<file path="src/rtl/tdm_pkg.sv">
// tdm_pkg: shared slot geometry and framing state for the 4-channel TDM receiver
package tdm_pkg;
    localparam int NUM_SLOTS = 4;
    localparam int SLOT_W    = 2;

    typedef enum logic {
        HUNT   = 1'b0,
        LOCKED = 1'b1
    } tdm_state_t;
endpackage

</file>
<file path="src/rtl/tdm_slot_ctr.sv">
// tdm_slot_ctr: 2-bit slot counter with load-to-1, wrap increment, clear and hold
//   clk, rst_n : clock, asynchronous active-low reset
//   i_load     : set slot to 1 (slot 0 just consumed)
//   i_inc      : advance slot, wrapping 3 -> 0
//   i_clr      : force slot to 0
//   o_slot     : next expected slot
//   o_last     : high while o_slot is the final slot of the frame
module tdm_slot_ctr
    import tdm_pkg::*;
(
    input  logic              clk,
    input  logic              rst_n,
    input  logic              i_load,
    input  logic              i_inc,
    input  logic              i_clr,
    output logic [SLOT_W-1:0] o_slot,
    output logic              o_last
);
    logic [SLOT_W-1:0] r_slot;

    always_ff @(posedge clk or negedge rst_n) begin
        if (!rst_n)
            r_slot <= '0;
        else if (i_clr)
            r_slot <= '0;
        else if (i_load)
            r_slot <= SLOT_W'(1);
        else if (i_inc)
            r_slot <= r_slot + SLOT_W'(1);
    end

    assign o_slot = r_slot;
    assign o_last = r_slot == SLOT_W'(NUM_SLOTS - 1);
endmodule

</file>
<file path="src/rtl/tdm_demux4.sv">
// tdm_demux4: receive end of a round-robin 4:1 TDM link, one frame -> four channel registers
//   clk, rst_n       : clock, asynchronous active-low reset
//   din, din_valid   : serial beat and its qualifier
//   frame_sync       : marks the current beat as slot 0
//   y0..y3           : channel outputs, updated together once per complete frame
//   frame_valid      : one-cycle pulse when y0..y3 update
//   slot             : next expected slot
//   locked, sync_err : link supervision (lock status, framing-violation pulse)
module tdm_demux4
    import tdm_pkg::*;
#(
    parameter int WIDTH = 1
) (
    input  logic              clk,
    input  logic              rst_n,
    input  logic [WIDTH-1:0]  din,
    input  logic              din_valid,
    input  logic              frame_sync,
    output logic [WIDTH-1:0]  y0,
    output logic [WIDTH-1:0]  y1,
    output logic [WIDTH-1:0]  y2,
    output logic [WIDTH-1:0]  y3,
    output logic              frame_valid,
    output logic [SLOT_W-1:0] slot,
    output logic              locked,
    output logic              sync_err
);
    tdm_state_t        r_state;
    logic [WIDTH-1:0]  r_sh0, r_sh1, r_sh2;
    logic [WIDTH-1:0]  r_y0, r_y1, r_y2, r_y3;
    logic              r_fv, r_err, r_locked;
    logic [SLOT_W-1:0] w_slot;
    logic              w_last, w_in_lock, w_load, w_inc, w_clr;

    assign w_in_lock = din_valid && r_state == LOCKED && !frame_sync;
    // Any sync beat restarts the frame at slot 1, whether hunting, on time or early.
    assign w_load    = din_valid && frame_sync;
    assign w_inc     = w_in_lock && w_slot != '0;
    // A non-sync beat where slot 0 was expected drops lock.
    assign w_clr     = w_in_lock && w_slot == '0;

    tdm_slot_ctr u_ctr (
        .clk    (clk),
        .rst_n  (rst_n),
        .i_load (w_load),
        .i_inc  (w_inc),
        .i_clr  (w_clr),
        .o_slot (w_slot),
        .o_last (w_last)
    );

    always_ff @(posedge clk or negedge rst_n) begin
        if (!rst_n) begin
            r_state  <= HUNT;
            r_locked <= 1'b0;
            r_sh0    <= '0;
            r_sh1    <= '0;
            r_sh2    <= '0;
            r_y0     <= '0;
            r_y1     <= '0;
            r_y2     <= '0;
            r_y3     <= '0;
            r_fv     <= 1'b0;
            r_err    <= 1'b0;
        end else begin
            r_fv  <= 1'b0;
            r_err <= 1'b0;
            if (din_valid) begin
                if (frame_sync) begin
                    r_sh0    <= din;
                    r_state  <= LOCKED;
                    r_locked <= 1'b1;
                    // Early sync: the partial frame is simply abandoned in the shadows.
                    r_err    <= r_state == LOCKED && w_slot != '0;
                end else if (r_state == LOCKED) begin
                    if (w_slot == '0) begin
                        r_err    <= 1'b1;
                        r_state  <= HUNT;
                        r_locked <= 1'b0;
                    end else if (w_last) begin
                        r_y0 <= r_sh0;
                        r_y1 <= r_sh1;
                        r_y2 <= r_sh2;
                        r_y3 <= din;
                        r_fv <= 1'b1;
                    end else if (w_slot == SLOT_W'(1)) begin
                        r_sh1 <= din;
                    end else begin
                        r_sh2 <= din;
                    end
                end
            end
        end
    end

    assign y0          = r_y0;
    assign y1          = r_y1;
    assign y2          = r_y2;
    assign y3          = r_y3;
    assign frame_valid = r_fv;
    assign sync_err    = r_err;
    assign locked      = r_locked;
    assign slot        = w_slot;
endmodule

</file>
<file path="config.mk">
export PLATFORM = ihp-sg13g2
export DESIGN_NAME = tdm_demux4
export DESIGN_NICKNAME = d
export VERILOG_FILES = /design/src/rtl/tdm_pkg.sv /design/src/rtl/tdm_slot_ctr.sv /design/src/rtl/tdm_demux4.sv
export SDC_FILE = /design/constraint.sdc
export NUM_CORES = 1
export LEC_CHECK = 0
export ABC_AREA = 1
export BUFFER_PORTS_ARGS = -buffer_cell sg13g2_buf_2
export CORE_AREA = 20 20 83 86
export DETAILED_ROUTE_END_ITERATION = 6
export DIE_AREA = 0 0 103 106
export PLACE_DENSITY = 0.53
export RECOVER_POWER = 100
export SLEW_MARGIN = 15
export SYNTH_ARGS = -nofsm -noshare
export SYNTH_HDL_FRONTEND = slang
export SYNTH_SLANG_ARGS = --single-unit
</file>
<file path="constraint.sdc">
create_clock -name clk -period 0.8 [get_ports clk]
set_input_delay 0 -clock clk [delete_from_list [all_inputs] [get_ports clk]]
set_output_delay 0 -clock clk [all_outputs]
set_load 0.02 [all_outputs]
</file>
<file path="ihp-sg13g2_excerpts/config.mk">
# From ihp-sg13g2/config.mk (excerpt)
# A value set with ?= is a default, which the design's own settings replace.
export DONT_USE_CELLS += \
sg13g2_lgcp_1 \
sg13g2_sighold \
sg13g2_slgcp_1 \
sg13g2_dfrbp_2
export MIN_ROUTING_LAYER    ?= Metal2
export MAX_ROUTING_LAYER    ?= Metal5
</file>
<file path="ihp-sg13g2_excerpts/tech.lef">
# From ihp-sg13g2/lef/sg13g2_tech.lef (excerpt)
LAYER Metal2
  TYPE ROUTING ;
  DIRECTION VERTICAL ;
  PITCH 0.48 ;
  WIDTH 0.20 ;
END Metal2
LAYER Metal3
  TYPE ROUTING ;
  DIRECTION HORIZONTAL ;
  PITCH 0.42 ;
  WIDTH 0.20 ;
END Metal3
LAYER Metal4
  TYPE ROUTING ;
  DIRECTION VERTICAL ;
  PITCH 0.48 ;
  WIDTH 0.20 ;
END Metal4
LAYER Metal5
  TYPE ROUTING ;
  DIRECTION HORIZONTAL ;
  PITCH 0.42 ;
  WIDTH 0.20 ;
END Metal5
# From ihp-sg13g2/lef/sg13g2_stdcell.lef (excerpt)
SITE CoreSite
  CLASS CORE ;
  SIZE 0.48 BY 3.78 ;
END CoreSite
</file>
<file path="ihp-sg13g2_excerpts/setRC.tcl">
# From ihp-sg13g2/setRC.tcl (excerpt)
# Resistance in kohm and capacitance in pF, per um of wire. Final timing uses extracted values instead.
set_layer_rc -layer Metal2 -resistance 2.53519E-03 -capacitance 1.69121E-04
set_layer_rc -layer Metal3 -resistance 1.54329E-03 -capacitance 1.82832E-04
set_layer_rc -layer Metal4 -resistance 6.31424E-04 -capacitance 1.66454E-04
set_layer_rc -layer Metal5 -resistance 6.84051E-04 -capacitance 8.57431E-05
set_wire_rc -signal -resistance 2.07259E-03 -capacitance 1.73072E-04
set_wire_rc -clock -resistance 2.48603E-03 -capacitance 1.44812E-04
</file>
<file path="ihp-sg13g2_excerpts/cells.lib">
/* Excerpt of the cell library that the flow read, with its values unchanged. Cells: for some kinds
   of gate, the type with the most total area after synthesis (run 1). Some cells of the worst setup
   path after synthesis (run 1) are included. Delay tables are given for some arcs of that path.
   Further tables are examples, with their first few index points only. Everything else is left out.
   */
/* ihp-sg13g2/lib/sg13g2_stdcell_typ_1p20V_25C.lib */
library (sg13g2_stdcell_typ_1p20V_25C) {
  delay_model : table_lookup;
  capacitive_load_unit (1,pf);
  leakage_power_unit : "1pW";
  time_unit : "1ns";
  voltage_unit : "1V";
  nom_temperature : 25;
  nom_voltage : 1.2;
  operating_conditions (sg13g2_stdcell_typ_1p20V_25C) {
    process : 1;
    temperature : 25;
    voltage : 1.2;
  }
  lu_table_template (TIMING_DELAY_7x7ds1) {
    variable_1 : input_net_transition;
    variable_2 : total_output_net_capacitance;
  }
  power_lut_template (passive_POWER_7x1ds1) {
    variable_1 : input_transition_time;
  }
  cell (sg13g2_dfrbpq_1) {
    area : 48.9888;
    cell_leakage_power : 510.516;
    pin (Q) {
      direction : "output";
      function : "IQ";
      max_capacitance : 0.3;
      timing () {
        related_pin : "CLK";
        timing_sense : non_unate;
        timing_type : rising_edge;
        cell_rise (TIMING_DELAY_7x7ds1) {
          index_1 ("0.0186, 0.0966, 0.174, 0.3294, 0.6408, 1.263, 2.5074");
          index_2 ("0.001, 0.0234, 0.039, 0.0648, 0.108, 0.18, 0.3");
          values ( \
            "0.156312, 0.221556, 0.264872, 0.336742, 0.456284, 0.655461, 0.98727", \
            "0.193883, 0.259702, 0.303134, 0.374646, 0.494267, 0.693571, 1.02603", \
            "0.219552, 0.28525, 0.328671, 0.400172, 0.519756, 0.718981, 1.05283", \
            "0.258003, 0.323679, 0.367198, 0.438686, 0.558207, 0.75734, 1.0894", \
            "0.313349, 0.378983, 0.422406, 0.494019, 0.613563, 0.812697, 1.14462", \
            "0.389671, 0.455303, 0.498808, 0.570266, 0.689911, 0.889149, 1.22102", \
            "0.492522, 0.55849, 0.601935, 0.673454, 0.793027, 0.992345, 1.32417" \
          );
        }
      }
    }
    pin (CLK) {
      direction : "input";
      capacitance : 0.00276968;
      rise_capacitance : 0.00296935;
      fall_capacitance : 0.00253673;
      internal_power () {
        rise_power (passive_POWER_7x1ds1) {
          index_1 ("0.0186, 0.0966, 0.174");
          values ( \
            "0.0110468, 0.0106605, 0.0106869" \
          );
        }
      }
    }
    pin (D) {
      direction : "input";
      capacitance : 0.00141962;
      rise_capacitance : 0.00140953;
      fall_capacitance : 0.00142972;
    }
    pin (RESET_B) {
      direction : "input";
      capacitance : 0.00508666;
      rise_capacitance : 0.00509659;
      fall_capacitance : 0.00507838;
    }
    ff (IQ,IQN) {
      clear : "RESET_B'";
      clocked_on : "CLK";
      next_state : "D";
    }
  }
  cell (sg13g2_inv_1) {
    area : 5.4432;
    cell_leakage_power : 63.0032;
    pin (Y) {
      direction : "output";
      function : "!(A)";
      max_capacitance : 0.3;
    }
    pin (A) {
      direction : "input";
      capacitance : 0.00286745;
      rise_capacitance : 0.0029192;
      fall_capacitance : 0.00281571;
    }
  }
  cell (sg13g2_nand2_1) {
    area : 7.2576;
    cell_leakage_power : 81.2456;
    pin (Y) {
      direction : "output";
      function : "!(A*B)";
      max_capacitance : 0.3;
      timing () {
        related_pin : "A";
        timing_sense : negative_unate;
        timing_type : combinational;
        cell_rise (TIMING_DELAY_7x7ds1) {
          index_1 ("0.0186, 0.0966, 0.174, 0.3294, 0.6408, 1.263, 2.5074");
          index_2 ("0.001, 0.0234, 0.039, 0.0648, 0.108, 0.18, 0.3");
          values ( \
            "0.022718, 0.0868603, 0.130096, 0.20142, 0.320847, 0.520133, 0.85146", \
            "0.0437056, 0.129513, 0.174291, 0.246105, 0.365471, 0.565524, 0.89649", \
            "0.0541793, 0.163308, 0.213434, 0.287968, 0.407899, 0.606988, 0.938816", \
            "0.0673349, 0.215685, 0.278617, 0.36541, 0.493274, 0.695091, 1.0268", \
            "0.0822709, 0.29173, 0.37664, 0.49014, 0.644312, 0.865312, 1.20561", \
            "0.0964593, 0.388683, 0.511224, 0.665425, 0.871485, 1.1448, 1.53076", \
            "0.10454, 0.507495, 0.681373, 0.905076, 1.19194, 1.56387, 2.05647" \
          );
        }
      }
    }
    pin (A) {
      direction : "input";
      capacitance : 0.00288593;
      rise_capacitance : 0.00292764;
      fall_capacitance : 0.00284422;
    }
    pin (B) {
      direction : "input";
      capacitance : 0.00297812;
      rise_capacitance : 0.00309603;
      fall_capacitance : 0.0028602;
    }
  }
}
</file>
-- Cells and area after synthesis (run 1), for the excerpt's cell types
- cells by type (library cell ; count ; total area (µm²)):
    dfrbpq_1 ; 13 ; 636.9
    nand2_1 ; 28 ; 203.2
    inv_1 ; 6 ; 32.7
    other types (8) ; 20 ; 190.5
    total ; 67 ; 1063.2

-- Cell delays on the worst setup path before layout (run 1)
Ideal clock, no wire load.
- path type: register to register
- clock arrival at the launching flip-flop: 0.0000 ns
- arcs (library cell ; pins ; edge in and out ; slew at the input (ns) ; fanout ; load capacitance (pF) ; cell delay (ns) ; arrival at the output (ns)):
    dfrbpq_1 ; CLK to Q ; rise to rise ; 0.0000 ; 7 ; 0.0386 ; 0.2546 ; 0.2546
    nand2_1 ; B to Y ; rise to fall ; 0.1639 ; 2 ; 0.0057 ; 0.0974 ; 0.3520
    inv_1 ; A to Y ; fall to rise ; 0.0670 ; 5 ; 0.0184 ; 0.0935 ; 0.4455
    nand2_2 ; B to Y ; rise to fall ; 0.0878 ; 5 ; 0.0142 ; 0.0867 ; 0.5323
    nand2_1 ; A to Y ; fall to rise ; 0.0747 ; 1 ; 0.0029 ; 0.0447 ; 0.5769
    nand2_1 ; A to Y ; rise to fall ; 0.0373 ; 1 ; 0.0014 ; 0.0375 ; 0.6144
- data arrival time: 0.6144 ns
- data required time: 0.6805 ns
- path slack: 0.0660 ns

==> results of run 1 <==
logic make-up after synthesis:
family,share of synthesized area (%)
AND/OR/NAND/NOR,33.62
flip-flops,59.90
buffers and inverters,3.072
AO/OA/AOI/OAI,1.706
multiplexers,1.706
worst max path at each step:
| stage | from | depth (start not counted) | to |
|---|---|---|---|
| final | frame_sync | 6 | sync_err$_DFF_PN0_ |
| after global routing | r_state$_DFFE_PN0P_ | 6 | r_sh1$_DFFE_PN0P_ |
| after CTS | u_ctr.o_slot[1]$_DFFE_PN0P_ | 5 | y0$_DFFE_PN0P_ |
| after detailed placement | r_state$_DFFE_PN0P_ | 6 | u_ctr.o_slot[0]$_DFFE_PN0P_ |
| after global placement | u_ctr.o_slot[1]$_DFFE_PN0P_ | 5 | y0$_DFFE_PN0P_ |
| after floorplan | u_ctr.o_slot[0]$_DFFE_PN0P_ | 5 | y0$_DFFE_PN0P_ |
sequential cells by signal (all words and copies together), names as in the netlist:
| name | count |
|---|---|
| u_ctr.o_slot | 2 |
| r_sh2 | 1 |
| r_state | 1 |
| y1 | 1 |
| y0 | 1 |
| y2 | 1 |
| sync_err | 1 |
| r_sh0 | 1 |
| frame_valid | 1 |
| locked | 1 |
| y3 | 1 |
| r_sh1 | 1 |
synth_stat cells:
master and n:
nor2_2 1, nand2b_1 1, mux2_1 1, nand3_1 8
nand2_1 28, inv_1 6, a21oi_1 1, dfrbpq_1 13
o21ai_1 1, nor2_1 4, nand2_2 3
per-stage QoR:
| step | util (%) | setup slack [ns] | total power [W] |
|---|---|---|---|
| 2_1_floorplan | - | 0.06604 | 0.001600 |
| 3_3_place_gp | 32.31 | 0.07559 | 0.001829 |
| 3_5_place_dp | 32.31 | 0.05410 | 0.001840 |
| 4_1_cts | 33.61 | 0.02233 | 0.002055 |
| 5_1_grt | 33.75 | 0.005141 | 0.002151 |
| 6_report | 33.75 | 0.05515 | 0.002026 |
layout by cell type, fill, tap and decap left out, drive strengths merged:
cell type / n
dlygate4sd3: 1
mux2: 1
nand2b: 1
a21oi: 1
nand2: 31
nand3: 8
buf: 21
nor2: 5
inv: 7
dfrbpq: 13
o21ai: 1
per-layer routing:
layer   track usage [%]  up-vias
Metal1                -      265
Metal2            5.655      207
Metal3            5.102        2
Metal4                0        0
Metal5                0        -
worst register-to-register path, stage by stage, from the launching register on:
cell and delay, ns:
dfrbpq_2 0.22, nand2_2 0.06, nor2_2 0.11, buf_8 0.11, nand2_1 0.05, nand2_1 0.04
nand2_1 0.04
final cells by class:
type                    count  share of cell area (%)
flip-flops and latches     13                   50.43
clock inverters             1                  0.4274
clock buffers               3                   2.137
inverters                   6                   2.707
multi-input cells          48                   30.91
repair buffers             19                   13.39
repair_timing:
action	in CTS	in global routing
resized for setup	0	5
setup buffers	0	1
endpoints found under the hold margin	1	0
endpoints found under the setup margin	0	8
hold buffers	1	0
where the power goes:
| group | switching [W] | internal, W |
|---|---|---|
| Sequential | 0.0000805 | 0.00119 |
| Clock | 0.000144 | 0.0000796 |
| Combinational | 0.000335 | 0.000195 |
| Total | 0.000559 | 0.00147 |
==> results by group, run 1 <==
Clock network
  • H-tree depth: 1
  • Clock buffer depth: 2
  • Clock sink count: 13
  • Clock tree from TritonCTS: done
  • Clock transition at path regs: 0.09 ns
  • CTS root buffer: buf_2
  • TritonCTS Buffers: 3
  • Clock Latency Late Sink: 0.18 ns

Setup path
  • CP most frequent cell: nand2_1
  • Crit Path Category: input port to flip-flop
  • Flop2flop setup slack: 0.07 ns
  • Buffers & Inverters on Critical Path: 2
  • Worst EP required: 0.87 ns
  • CP max stage cell: dlygate4sd3_1
  • FF-to-FF path depth: 6
  • Data arrival, critical path: 0.81 ns
  • Cell Chain, Critical Path: dlygate4sd3_1 -> buf_2 -> nand2_2 -> nand2_1 -> nand2_1 -> a21oi_1
  • Critical path launch point type: input port
  • Largest delay share family, worst path: buffers and inverters
  • Reg2reg start: r_state$_DFFE_PN0P_
  • Worst Path Max Fanout: 7
  • Crit Reg-Reg Endpoint: r_sh1$_DFFE_PN0P_
  • Crit-path max cell delay: 0.34 ns
  • Worst setup EP type: flip-flop

Flow run
  • Max-cap violation count: 0

Floorplan
  • Initial Util: 28.17%
  • Die ar.: 10920 um^2
  • Die height: 106 um
  • IO Count: 14
  • Total core area: 3774 um^2
  • Horiz. Die Dim: 103 um
  • # Taps: 0
  • Cell Rows: 16

Outcome
  • Status: complete, no violations

Routing
  • Final ANT Viol Nets: 0
  • Vias per cell: 5.267
  • First-pass DRT Iterations: 2
  • Drc violations: 0
  • Metal3 Wirelength: 1.034 mm
  • Metal2 Wirelength: 806 um
  • Metal4 WL: 12 um
  • Iteration-0 DRC count of the detailed router: 12
  • Routed WL per cell: 20.59 um
  • Routed WL: 1.853 mm
  • Highest Signal Layer: Metal4
  • Vias: 474

Synth
  • Netlist Area Pre-Place: 1063 um^2
  • Post-synthesis cell count: 67
  • Yosys top cell area share: 59.90%
  • Seq cells post-synth: 13
  • Syn_nets: 72
  • Post-synth top area cell: dfrbpq_1
  • Syn_area_per_cell: 15.87 um^2
  • Seq/Total Area, Yosys: 59.90%
  • Distinct cells, synth: 11
  • Top cells by area, synth: dfrbpq_1, nand2_1, nand3_1
  • Yosys Warn Count: 1

Global routing
  • First-pass GRT wire length: 3.160 mm
  • Pin count of the biggest net entering global routing: 9
  • Vias in the first global route: 520
  • Grt ovf: 0
  • Global Route Usage Sum: 2.678%
  • Initial antenna violation count: 0

Placement
  • Gpl congestion: 0.4953
  • Placed cells: 84
  • PortBufs: 13
  • Cell Area, Placed: 1219 um^2
  • DPL Wire Length: 1.435 mm

STA
  • Slew HR: 91.71%
  • Fin. Hold Viols: 0
  • RSZ-0062 raised after global routing: no
  • Clock Skew: 0.01138 ns
  • Sum Neg Setup Slack: 0 ns
  • Max-fanout violation count: 0
  • Slew @ Worst Pin: 0.2080 ns
  • Final Max Tran Viols: 0
  • Fin crit share: 93.11%
  • Final setup viols: 0
  • Post-route minimum period: 0.7448 ns
  • Hold slack final: 0.004536 ns
  • Peak Freq: 1343 MHz

Finish
  • Inserted Diodes: 0
  • Multi-input logic area: 393.7 um^2
  • Seq. cell area: 642.3 um^2
  • Nets: 96
  • Layout cell share with drive strength beyond 1: 17.78%
  • Area Growth Syn to Fin: 19.80%
  • Design area: 1274 um^2
  • Layout Cells excl Fill: 90
  • Fillers: 254

Power and ir drop
  • Static leakage: 160.0 nW
  • Power Dens Cells: 1591 nW/um^2
  • Peak VDD IR: 14410 uV

Min path
  • Worst Hold Path Cells: 3
  • Hold Crit Endpoint: r_sh2$_DFFE_PN0P_
  • Worst hold path class: input port to flip-flop
  • Hold path startpoint: din
No activity file was read; power rests on OpenSTA's default activity.
==> run 2: changes to the inputs <==
--- a/config.mk
+++ b/config.mk
@@ -5,12 +5,11 @@
 export SDC_FILE = /design/constraint.sdc
 export NUM_CORES = 1
 export LEC_CHECK = 0
-export ABC_AREA = 1
 export BUFFER_PORTS_ARGS = -buffer_cell sg13g2_buf_2
 export CORE_AREA = 20 20 83 86
 export DETAILED_ROUTE_END_ITERATION = 6
 export DIE_AREA = 0 0 103 106
-export PLACE_DENSITY = 0.53
+export PLACE_DENSITY = 0.51
 export RECOVER_POWER = 100
 export SLEW_MARGIN = 15
 export SYNTH_ARGS = -nofsm -noshare
==> run 2 against run 1 <==
  * The flow now finishes with violations (negative setup slack)
  * Wire length decreased by 11%
  * Power barely moved
  * Combinational power up 4.0%
  * Largest power group unchanged
==> results by group, run 2 <==
STA
  • Slew HR: 91.41% (-0.30 points)
  • Post-route minimum period: 0.8285 ns (+0.08369 ns)
  • Setup ws final: -0.02854 ns (-0.08369 ns)
  • Fin crit share: 103.6% (+10 points)
  • RSZ-0062 raised after global routing: yes
  • Clock Skew: 0.002208 ns (-0.009177 ns)
  • Slew @ Worst Pin: 0.2155 ns (+0.007540 ns)
  • Fin. Hold Viols: 0 (unchanged)
  • Final setup viols: 1 (+1)
  • Peak Freq: 1207 MHz (-10%)
  • Final Max Tran Viols: 0 (unchanged)
  • Max-fanout violation count: 0 (unchanged)
  • Sum Neg Setup Slack: -0.02854 ns (-0.02854 ns)

Outcome
  • Violated checks: negative setup slack
  • Status: finished with violations

Finish
  • Max reg flops: 2 (unchanged)
  • Inserted Diodes: 0 (unchanged)
  • Area Growth Syn to Fin: 21.88%
  • Fillers: 257 (+1.2%)
  • Nets: 78 (-19%)
  • Seq. cell area: 642.3 um^2 (unchanged)
  • Most common cell after layout, fill and taps aside: buf_1
  • Layout cell share with drive strength beyond 1: 23.61% (+5.8 points)
  • Multi-input logic area: 342.9 um^2 (-13%)
  • Commonest non-fill, non-tap cells in the layout: buf_1, buf_2, dfrbpq_1, mux2_1, inv_1

Power and ir drop
  • Peak VDD IR: 10230 uV (-29%)
  • Static leakage: 163.4 nW (+2.1%)
  • Power Dens Cells: 1657 nW/um^2 (+4.2%)

Placement
  • DPL Wire Length: 1.307 mm (-8.9%)
  • Worst slack, placed: 0.01482 ns (-0.03927 ns)
  • Gpl congestion: 0.4869 (-1.7%)
  • PortBufs: 13 (unchanged)

Global routing
  • Vias in the first global route: 427 (-18%)
  • First-pass GRT wire length: 2.750 mm (-13%)
  • Global Route Usage Sum: 2.408% (-0.27 points)
  • Grt ovf: 0 (unchanged)
  • Initial antenna violation count: 0 (unchanged)
  • Pin count of the biggest net entering global routing: 9 (unchanged)

Floorplan
  • Initial Util: 26.59% (-1.6 points)
  • Die ar.: 10920 um^2 (unchanged)
  • Horiz. Die Dim: 103 um (unchanged)
  • IO Count: 14 (unchanged)
  • Total core area: 3774 um^2 (unchanged)
  • Die height: 106 um (unchanged)
  • # Taps: 0 (unchanged)
  • Cell Rows: 16 (unchanged)

Setup path
  • Worst EP required: 0.86 ns (about the same)
  • Critical path launch point type: flip-flop
  • Worst setup EP type: flip-flop
  • Worst Path Max Fanout: 3 (-4)
  • Crit Path Category: flip-flop to flip-flop
  • Data arrival, critical path: 0.89 ns (+0.08 ns)

Synth
  • Syn_area_per_cell: 21.81 um^2 (+37%)
  • Seq cells post-synth: 13 (unchanged)
  • Post-synth top flop: dfrbpq_1
  • Top cells by area, synth: dfrbpq_1, mux2_1, o21ai_1
  • Yosys Warn Count: 1 (unchanged)
  • Yosys top cell area share: 63.47% (+3.6 points)
  • Netlist Area Pre-Place: 1003 um^2 (-5.6%)
  • Distinct cells, synth: 14 (+3)
  • Seq/Total Area, Yosys: 63.47% (+3.6 points)
  • Syn_nets: 51 (-29%)
  • Post-synthesis cell count: 46 (-31%)
  • Top post-synthesis cells by count: dfrbpq_1, mux2_1, inv_1, nand2_1, o21ai_1
  • Cell with the most instances after synthesis: dfrbpq_1
  • Post-synth top area cell: dfrbpq_1

Clock network
  • Clock tree from TritonCTS: done
  • TritonCTS Buffers: 3 (unchanged)
  • Clock buffer depth: 2 (unchanged)
  • Clock Latency Late Sink: 0.17 ns (about the same)
  • # hold bufs at CTS: 0 (-1)
  • Clock sink count: 13 (unchanged)
  • H-tree depth: 1 (unchanged)
  • Clock transition at path regs: 0.07 ns (-0.02 ns)
  • CTS root buffer: buf_2

Routing
  • Metal4 WL: 5 um (-58%)
  • Vias: 379 (-20%)
  • Metal2 Wirelength: 831 um (+3.1%)
  • Drc violations: 0 (unchanged)
  • First-pass DRT Iterations: 4 (+2)
  • Metal3 Wirelength: 807 um (-22%)
  • Vias per cell: 5.264 (about the same)
  • Routed WL: 1.645 mm (-11%)
  • Final ANT Viol Nets: 0 (unchanged)
  • Highest Signal Layer: Metal4
  • Iteration-0 DRC count of the detailed router: 28 (+16)
  • Routed WL per cell: 22.85 um (+11%)

Flow run
  • Max-cap violation count: 0 (unchanged)

Min path
  • Worst hold path class: input port to flip-flop
-- run 2: worst max-delay path, stage by stage, from the launching register on --
cell,delay (ns)
dfrbpq_2,0.23
inv_4,0.03
buf_1,0.06
nor4_1,0.20
mux2_1,0.20
-- run 2: cells by family after synthesis --
kind of cell           share of synthesized area [%]
AO/OA/AOI/OAI                                  4.521
XOR/XNOR                                       1.447
buffers and inverters                          2.712
flip-flops                                     63.47
multiplexers                                   14.47
AND/OR/NAND/NOR                                13.38
-- run 2: worst paths after layout --
kind	endpoint	cells after the start	start	slack, ns
setup / recovery	r_sh2$_DFFE_PN0P_	4	u_ctr.o_slot[1]$_DFFE_PN0P_	-0.03
max in group asynchronous	y0$_DFFE_PN0P_	2	rst_n	0.41
hold reg to reg	locked$_DFFE_PN0P_	2	locked$_DFFE_PN0P_	0.31
setup reg to reg	r_sh2$_DFFE_PN0P_	4	u_ctr.o_slot[1]$_DFFE_PN0P_	-0.03
min in group asynchronous	u_ctr.o_slot[1]$_DFFE_PN0P_	1	rst_n	0.11
hold / removal	u_ctr.o_slot[1]$_DFFE_PN0P_	2	frame_sync	0.03
-- run 2: metal layers --
metal / track usage, % / up-vias
Metal1: - / 216
Metal2: 5.977 / 161
Metal3: 3.950 / 2
Metal4: 0 / 0
Metal5: 0 / -
-- run 2: metrics by stage --
step / utilization, % / total power (W) / area, um^2 / hold WS, ns / instances
CTS: 32.26 / 0.002047 / 1217 / 0.02887 / 70
finish: 32.40 / 0.002026 / 1223 / 0.03154 / 72
global placement: 31.11 / 0.001836 / 1174 / 0.2195 / 65
global route: 32.40 / 0.002148 / 1223 / 0.03247 / 72
detailed placement: 31.11 / 0.001837 / 1174 / 0.2188 / 65
floorplan: - / 0.001607 / 1009 / 0.08113 / 46
-- run 2: final cells by class --
| type | instances | share of cell area (%) |
|---|---|---|
| sequential | 13 | 52.52 |
| multi-input combinational | 28 | 28.04 |
| timing repair buffer | 22 | 14.09 |
| inverter | 5 | 2.671 |
| clock buffer | 3 | 2.226 |
| clock inverter | 1 | 0.4451 |
-- run 2: timing repair --
item | 4_1_cts | 5_1_grt
endpoints found under the setup margin | 4 | 8
setup buffers | 1 | 2
resized for setup | 1 | 2
-- run 2: report_power, final --
part | internal, W | switching (W) | total (W)
logic | 0.000269 | 0.000281 | 0.000550
clock network | 0.0000790 | 0.000124 | 0.000203
registers | 0.00119 | 0.0000822 | 0.00127
==> run 3: changes to the inputs <==
--- a/config.mk
+++ b/config.mk
@@ -5,11 +5,11 @@
 export SDC_FILE = /design/constraint.sdc
 export NUM_CORES = 1
 export LEC_CHECK = 0
-export BUFFER_PORTS_ARGS = -buffer_cell sg13g2_buf_2
 export CORE_AREA = 20 20 83 86
 export DETAILED_ROUTE_END_ITERATION = 6
 export DIE_AREA = 0 0 103 106
-export PLACE_DENSITY = 0.51
+export DONT_BUFFER_PORTS = 1
+export PLACE_DENSITY = 0.47
 export RECOVER_POWER = 100
 export SLEW_MARGIN = 15
 export SYNTH_ARGS = -nofsm -noshare
==> run 3 against run 2 <==
  * The run ends with negative hold slack unresolved
  * Hold slack worse by 0.13 ns
  * Wire length down 2.9%
  * Sequential share of layout area up 2.0 points
  * Via count down 8.2%
  * Clock power down 2%
  * Critical endpoint is now y3$_DFFE_PN0P_
  * Largest power group unchanged
  * Highest routed layer is now Metal3
==> results by group, run 3 (synthesis gave the netlist of run 2 again) <==
Outcome
  • Status: finished with violations
  • Violated checks: negative hold slack

Finish
  • Nets: 68 (-13%)
  • Final Util: 31.15% (-1.3 points)
  • Layout cell share with drive strength beyond 1: 20.97% (-2.6 points)
  • Design area: 1176 um^2 (-3.9%)
  • Max reg flops: 2 (unchanged)
  • Most common cell after layout, fill and taps aside: dfrbpq_1
  • Layout Cells excl Fill: 62 (-14%)
  • Commonest non-fill, non-tap cells in the layout: dfrbpq_1, mux2_1, buf_1, buf_2
  • Area Growth Syn to Fin: 17.18%
  • Inserted Diodes: 0 (unchanged)

Routing
  • Drc violations: 0 (unchanged)
  • First-pass DRT Iterations: 2 (-2)
  • Vias: 348 (-8.2%)
  • Vias per cell: 5.613 (+6.6%)
  • Routed WL per cell: 25.76 um (+13%)
  • Iteration-0 DRC count of the detailed router: 13 (-54%)
  • Routed WL: 1.597 mm (-2.9%)
  • Final ANT Viol Nets: 0 (unchanged)

Clock network
  • Clock transition at path regs: 0.07 ns (about the same)
  • Clock buffer depth: 2 (unchanged)
  • Clock Latency Late Sink: 0.17 ns (about the same)
  • TritonCTS Buffers: 3 (unchanged)
  • H-tree depth: 1 (unchanged)
  • Clock tree from TritonCTS: done
  • # hold bufs at CTS: 3 (+3)
  • CTS root buffer: buf_2
  • Clock sink count: 13 (unchanged)

Floorplan
  • Initial Util: 26.59% (unchanged)
  • Total core area: 3774 um^2 (unchanged)
  • Horiz. Die Dim: 103 um (unchanged)
  • Die height: 106 um (unchanged)
  • IO Count: 14 (unchanged)
  • # Taps: 0 (unchanged)
  • Die ar.: 10920 um^2 (unchanged)
  • Cell Rows: 16 (unchanged)

STA
  • Final Max Tran Viols: 0 (unchanged)
  • Fin. Hold Viols: 6 (+6)
  • Fin crit share: 97.95% (-5.6 points)
  • Max-fanout violation count: 0 (unchanged)
  • Slew @ Worst Pin: 0.2206 ns (+0.005083 ns)
  • Post-route minimum period: 0.7836 ns (-0.04492 ns)
  • Hold slack final: -0.09559 ns (-0.1271 ns)
  • Final setup viols: 0 (-1)
  • Peak Freq: 1276 MHz (+5.7%)
  • RSZ-0062 raised after global routing: yes
  • Clock Skew: 0.002085 ns (-0.0001231 ns)
  • Slew HR: 91.20% (-0.20 points)

Setup path
  • Worst EP required: 0.86 ns (about the same)
  • Critical path launch point type: flip-flop
  • Worst setup EP type: flip-flop
  • Crit Path Category: flip-flop to flip-flop
  • Data arrival, critical path: 0.84 ns (-0.05 ns)
  • Worst Path Max Fanout: 5 (+2)
  • Flop2flop setup slack: 0.02 ns (+0.04 ns)

Placement
  • PortBufs: 0 (-13)
  • Gpl congestion: 0.4957 (+1.8%)
  • Placed cells: 51 (-22%)
  • Cell Area, Placed: 1051 um^2 (-11%)
  • DPL Wire Length: 1.242 mm (-5.0%)

Power and ir drop
  • Comb pwr share: 20.5% (-6.7 points)
  • Sw frac: 23.81% (-0.24 points)
  • Peak VDD IR: 5020 uV (-51%)
  • Power Dens Cells: 1661 nW/um^2 (+0.23%)
  • NetSw: 0.0004649 W (-4.6%)
  • Static leakage: 167.8 nW (+2.7%)
  • Sequential share of power: 69.3% (+6.5 points)
  • Clock network power share: 10.2% (+0.2 points)
  • Internal: 0.001488 W (-3.3%)

Global routing
  • Global Route Usage Sum: 2.167% (-0.24 points)
  • Initial antenna violation count: 0 (unchanged)
  • First-pass GRT wire length: 2.476 mm (-10%)
  • Vias in the first global route: 357 (-16%)
  • Grt ovf: 0 (unchanged)
  • Pin count of the biggest net entering global routing: 14 (+5)

Flow run
  • Max-cap violation count: 0 (unchanged)

Min path
  • Worst hold path class: input port to flip-flop
-- run 3: area by class of cell --
class | count | area, um^2
Sequential cell | 13 | 640.5
Timing Repair Buffer | 12 | 125.2
Fill cell | 254 | 2598
Multi-Input combinational cell | 28 | 342.9
Clock inverter | 1 | 5.443
Clock buffer | 3 | 27.22
Inverter | 5 | 34.47
-- run 3: layer usage --
metal | global-route usage, % | routed length, um | share of wire [%]
Metal2 | 4.552 | 752 | 47
Metal3 | 4.147 | 845 | 53
Metal4 | 0 | 0 | 0
Metal5 | 0 | 0 | 0
-- run 3: repair_timing --
action | 4_1_cts | 5_1_grt
gates resized for setup | 0 | 4
endpoints found under the setup margin | 0 | 5
hold endpoints to repair | 23 | 6
setup buffers | 0 | 3
-- run 3: critical path, cell delays in order, from the launching register on --
cell	delay [ns]
dfrbpq_1	0.21
nand2_2	0.08
nor4_2	0.09
buf_2	0.13
mux2_1	0.16
-- run 3: power by group through the flow --
stage | Combinational (W) | Clock, W | Sequential, W
6_report | 0.000400 | 0.000199 | 0.00135
5_1_grt | 0.000438 | 0.000232 | 0.00138
4_1_cts | 0.000367 | 0.000210 | 0.00136
3_5_place_dp | 0.000347 | 0 | 0.00138
3_3_place_gp | 0.000346 | 0 | 0.00138
2_1_floorplan | 0.000230 | 0 | 0.00138
-- run 3: through the flow --
step	setup TNS [ns]	worst slack [ns]	power, W
floorplan	-0.1703	-0.04258	0.001607
global placement	0	0.03426	0.001723
detailed placement	0	0.03419	0.001725
CTS	0	0.01330	0.001935
global route	-0.1173	-0.03136	0.002047
finish	0	0.01638	0.001953
-- run 3: final timing paths --
| kind | from | to | cells past startpoint |
|---|---|---|---|
| setup reg to reg | r_state$_DFFE_PN0P_ | y3$_DFFE_PN0P_ | 4 |
| hold / removal | frame_sync | u_ctr.o_slot[1]$_DFFE_PN0P_ | 1 |
| setup / recovery | r_state$_DFFE_PN0P_ | y3$_DFFE_PN0P_ | 4 |
| min in group asynchronous | rst_n | r_state$_DFFE_PN0P_ | 2 |
| max in group asynchronous | rst_n | frame_valid$_DFF_PN0_ | 2 |
| hold reg to reg | r_sh0$_DFFE_PN0P_ | r_sh0$_DFFE_PN0P_ | 1 |
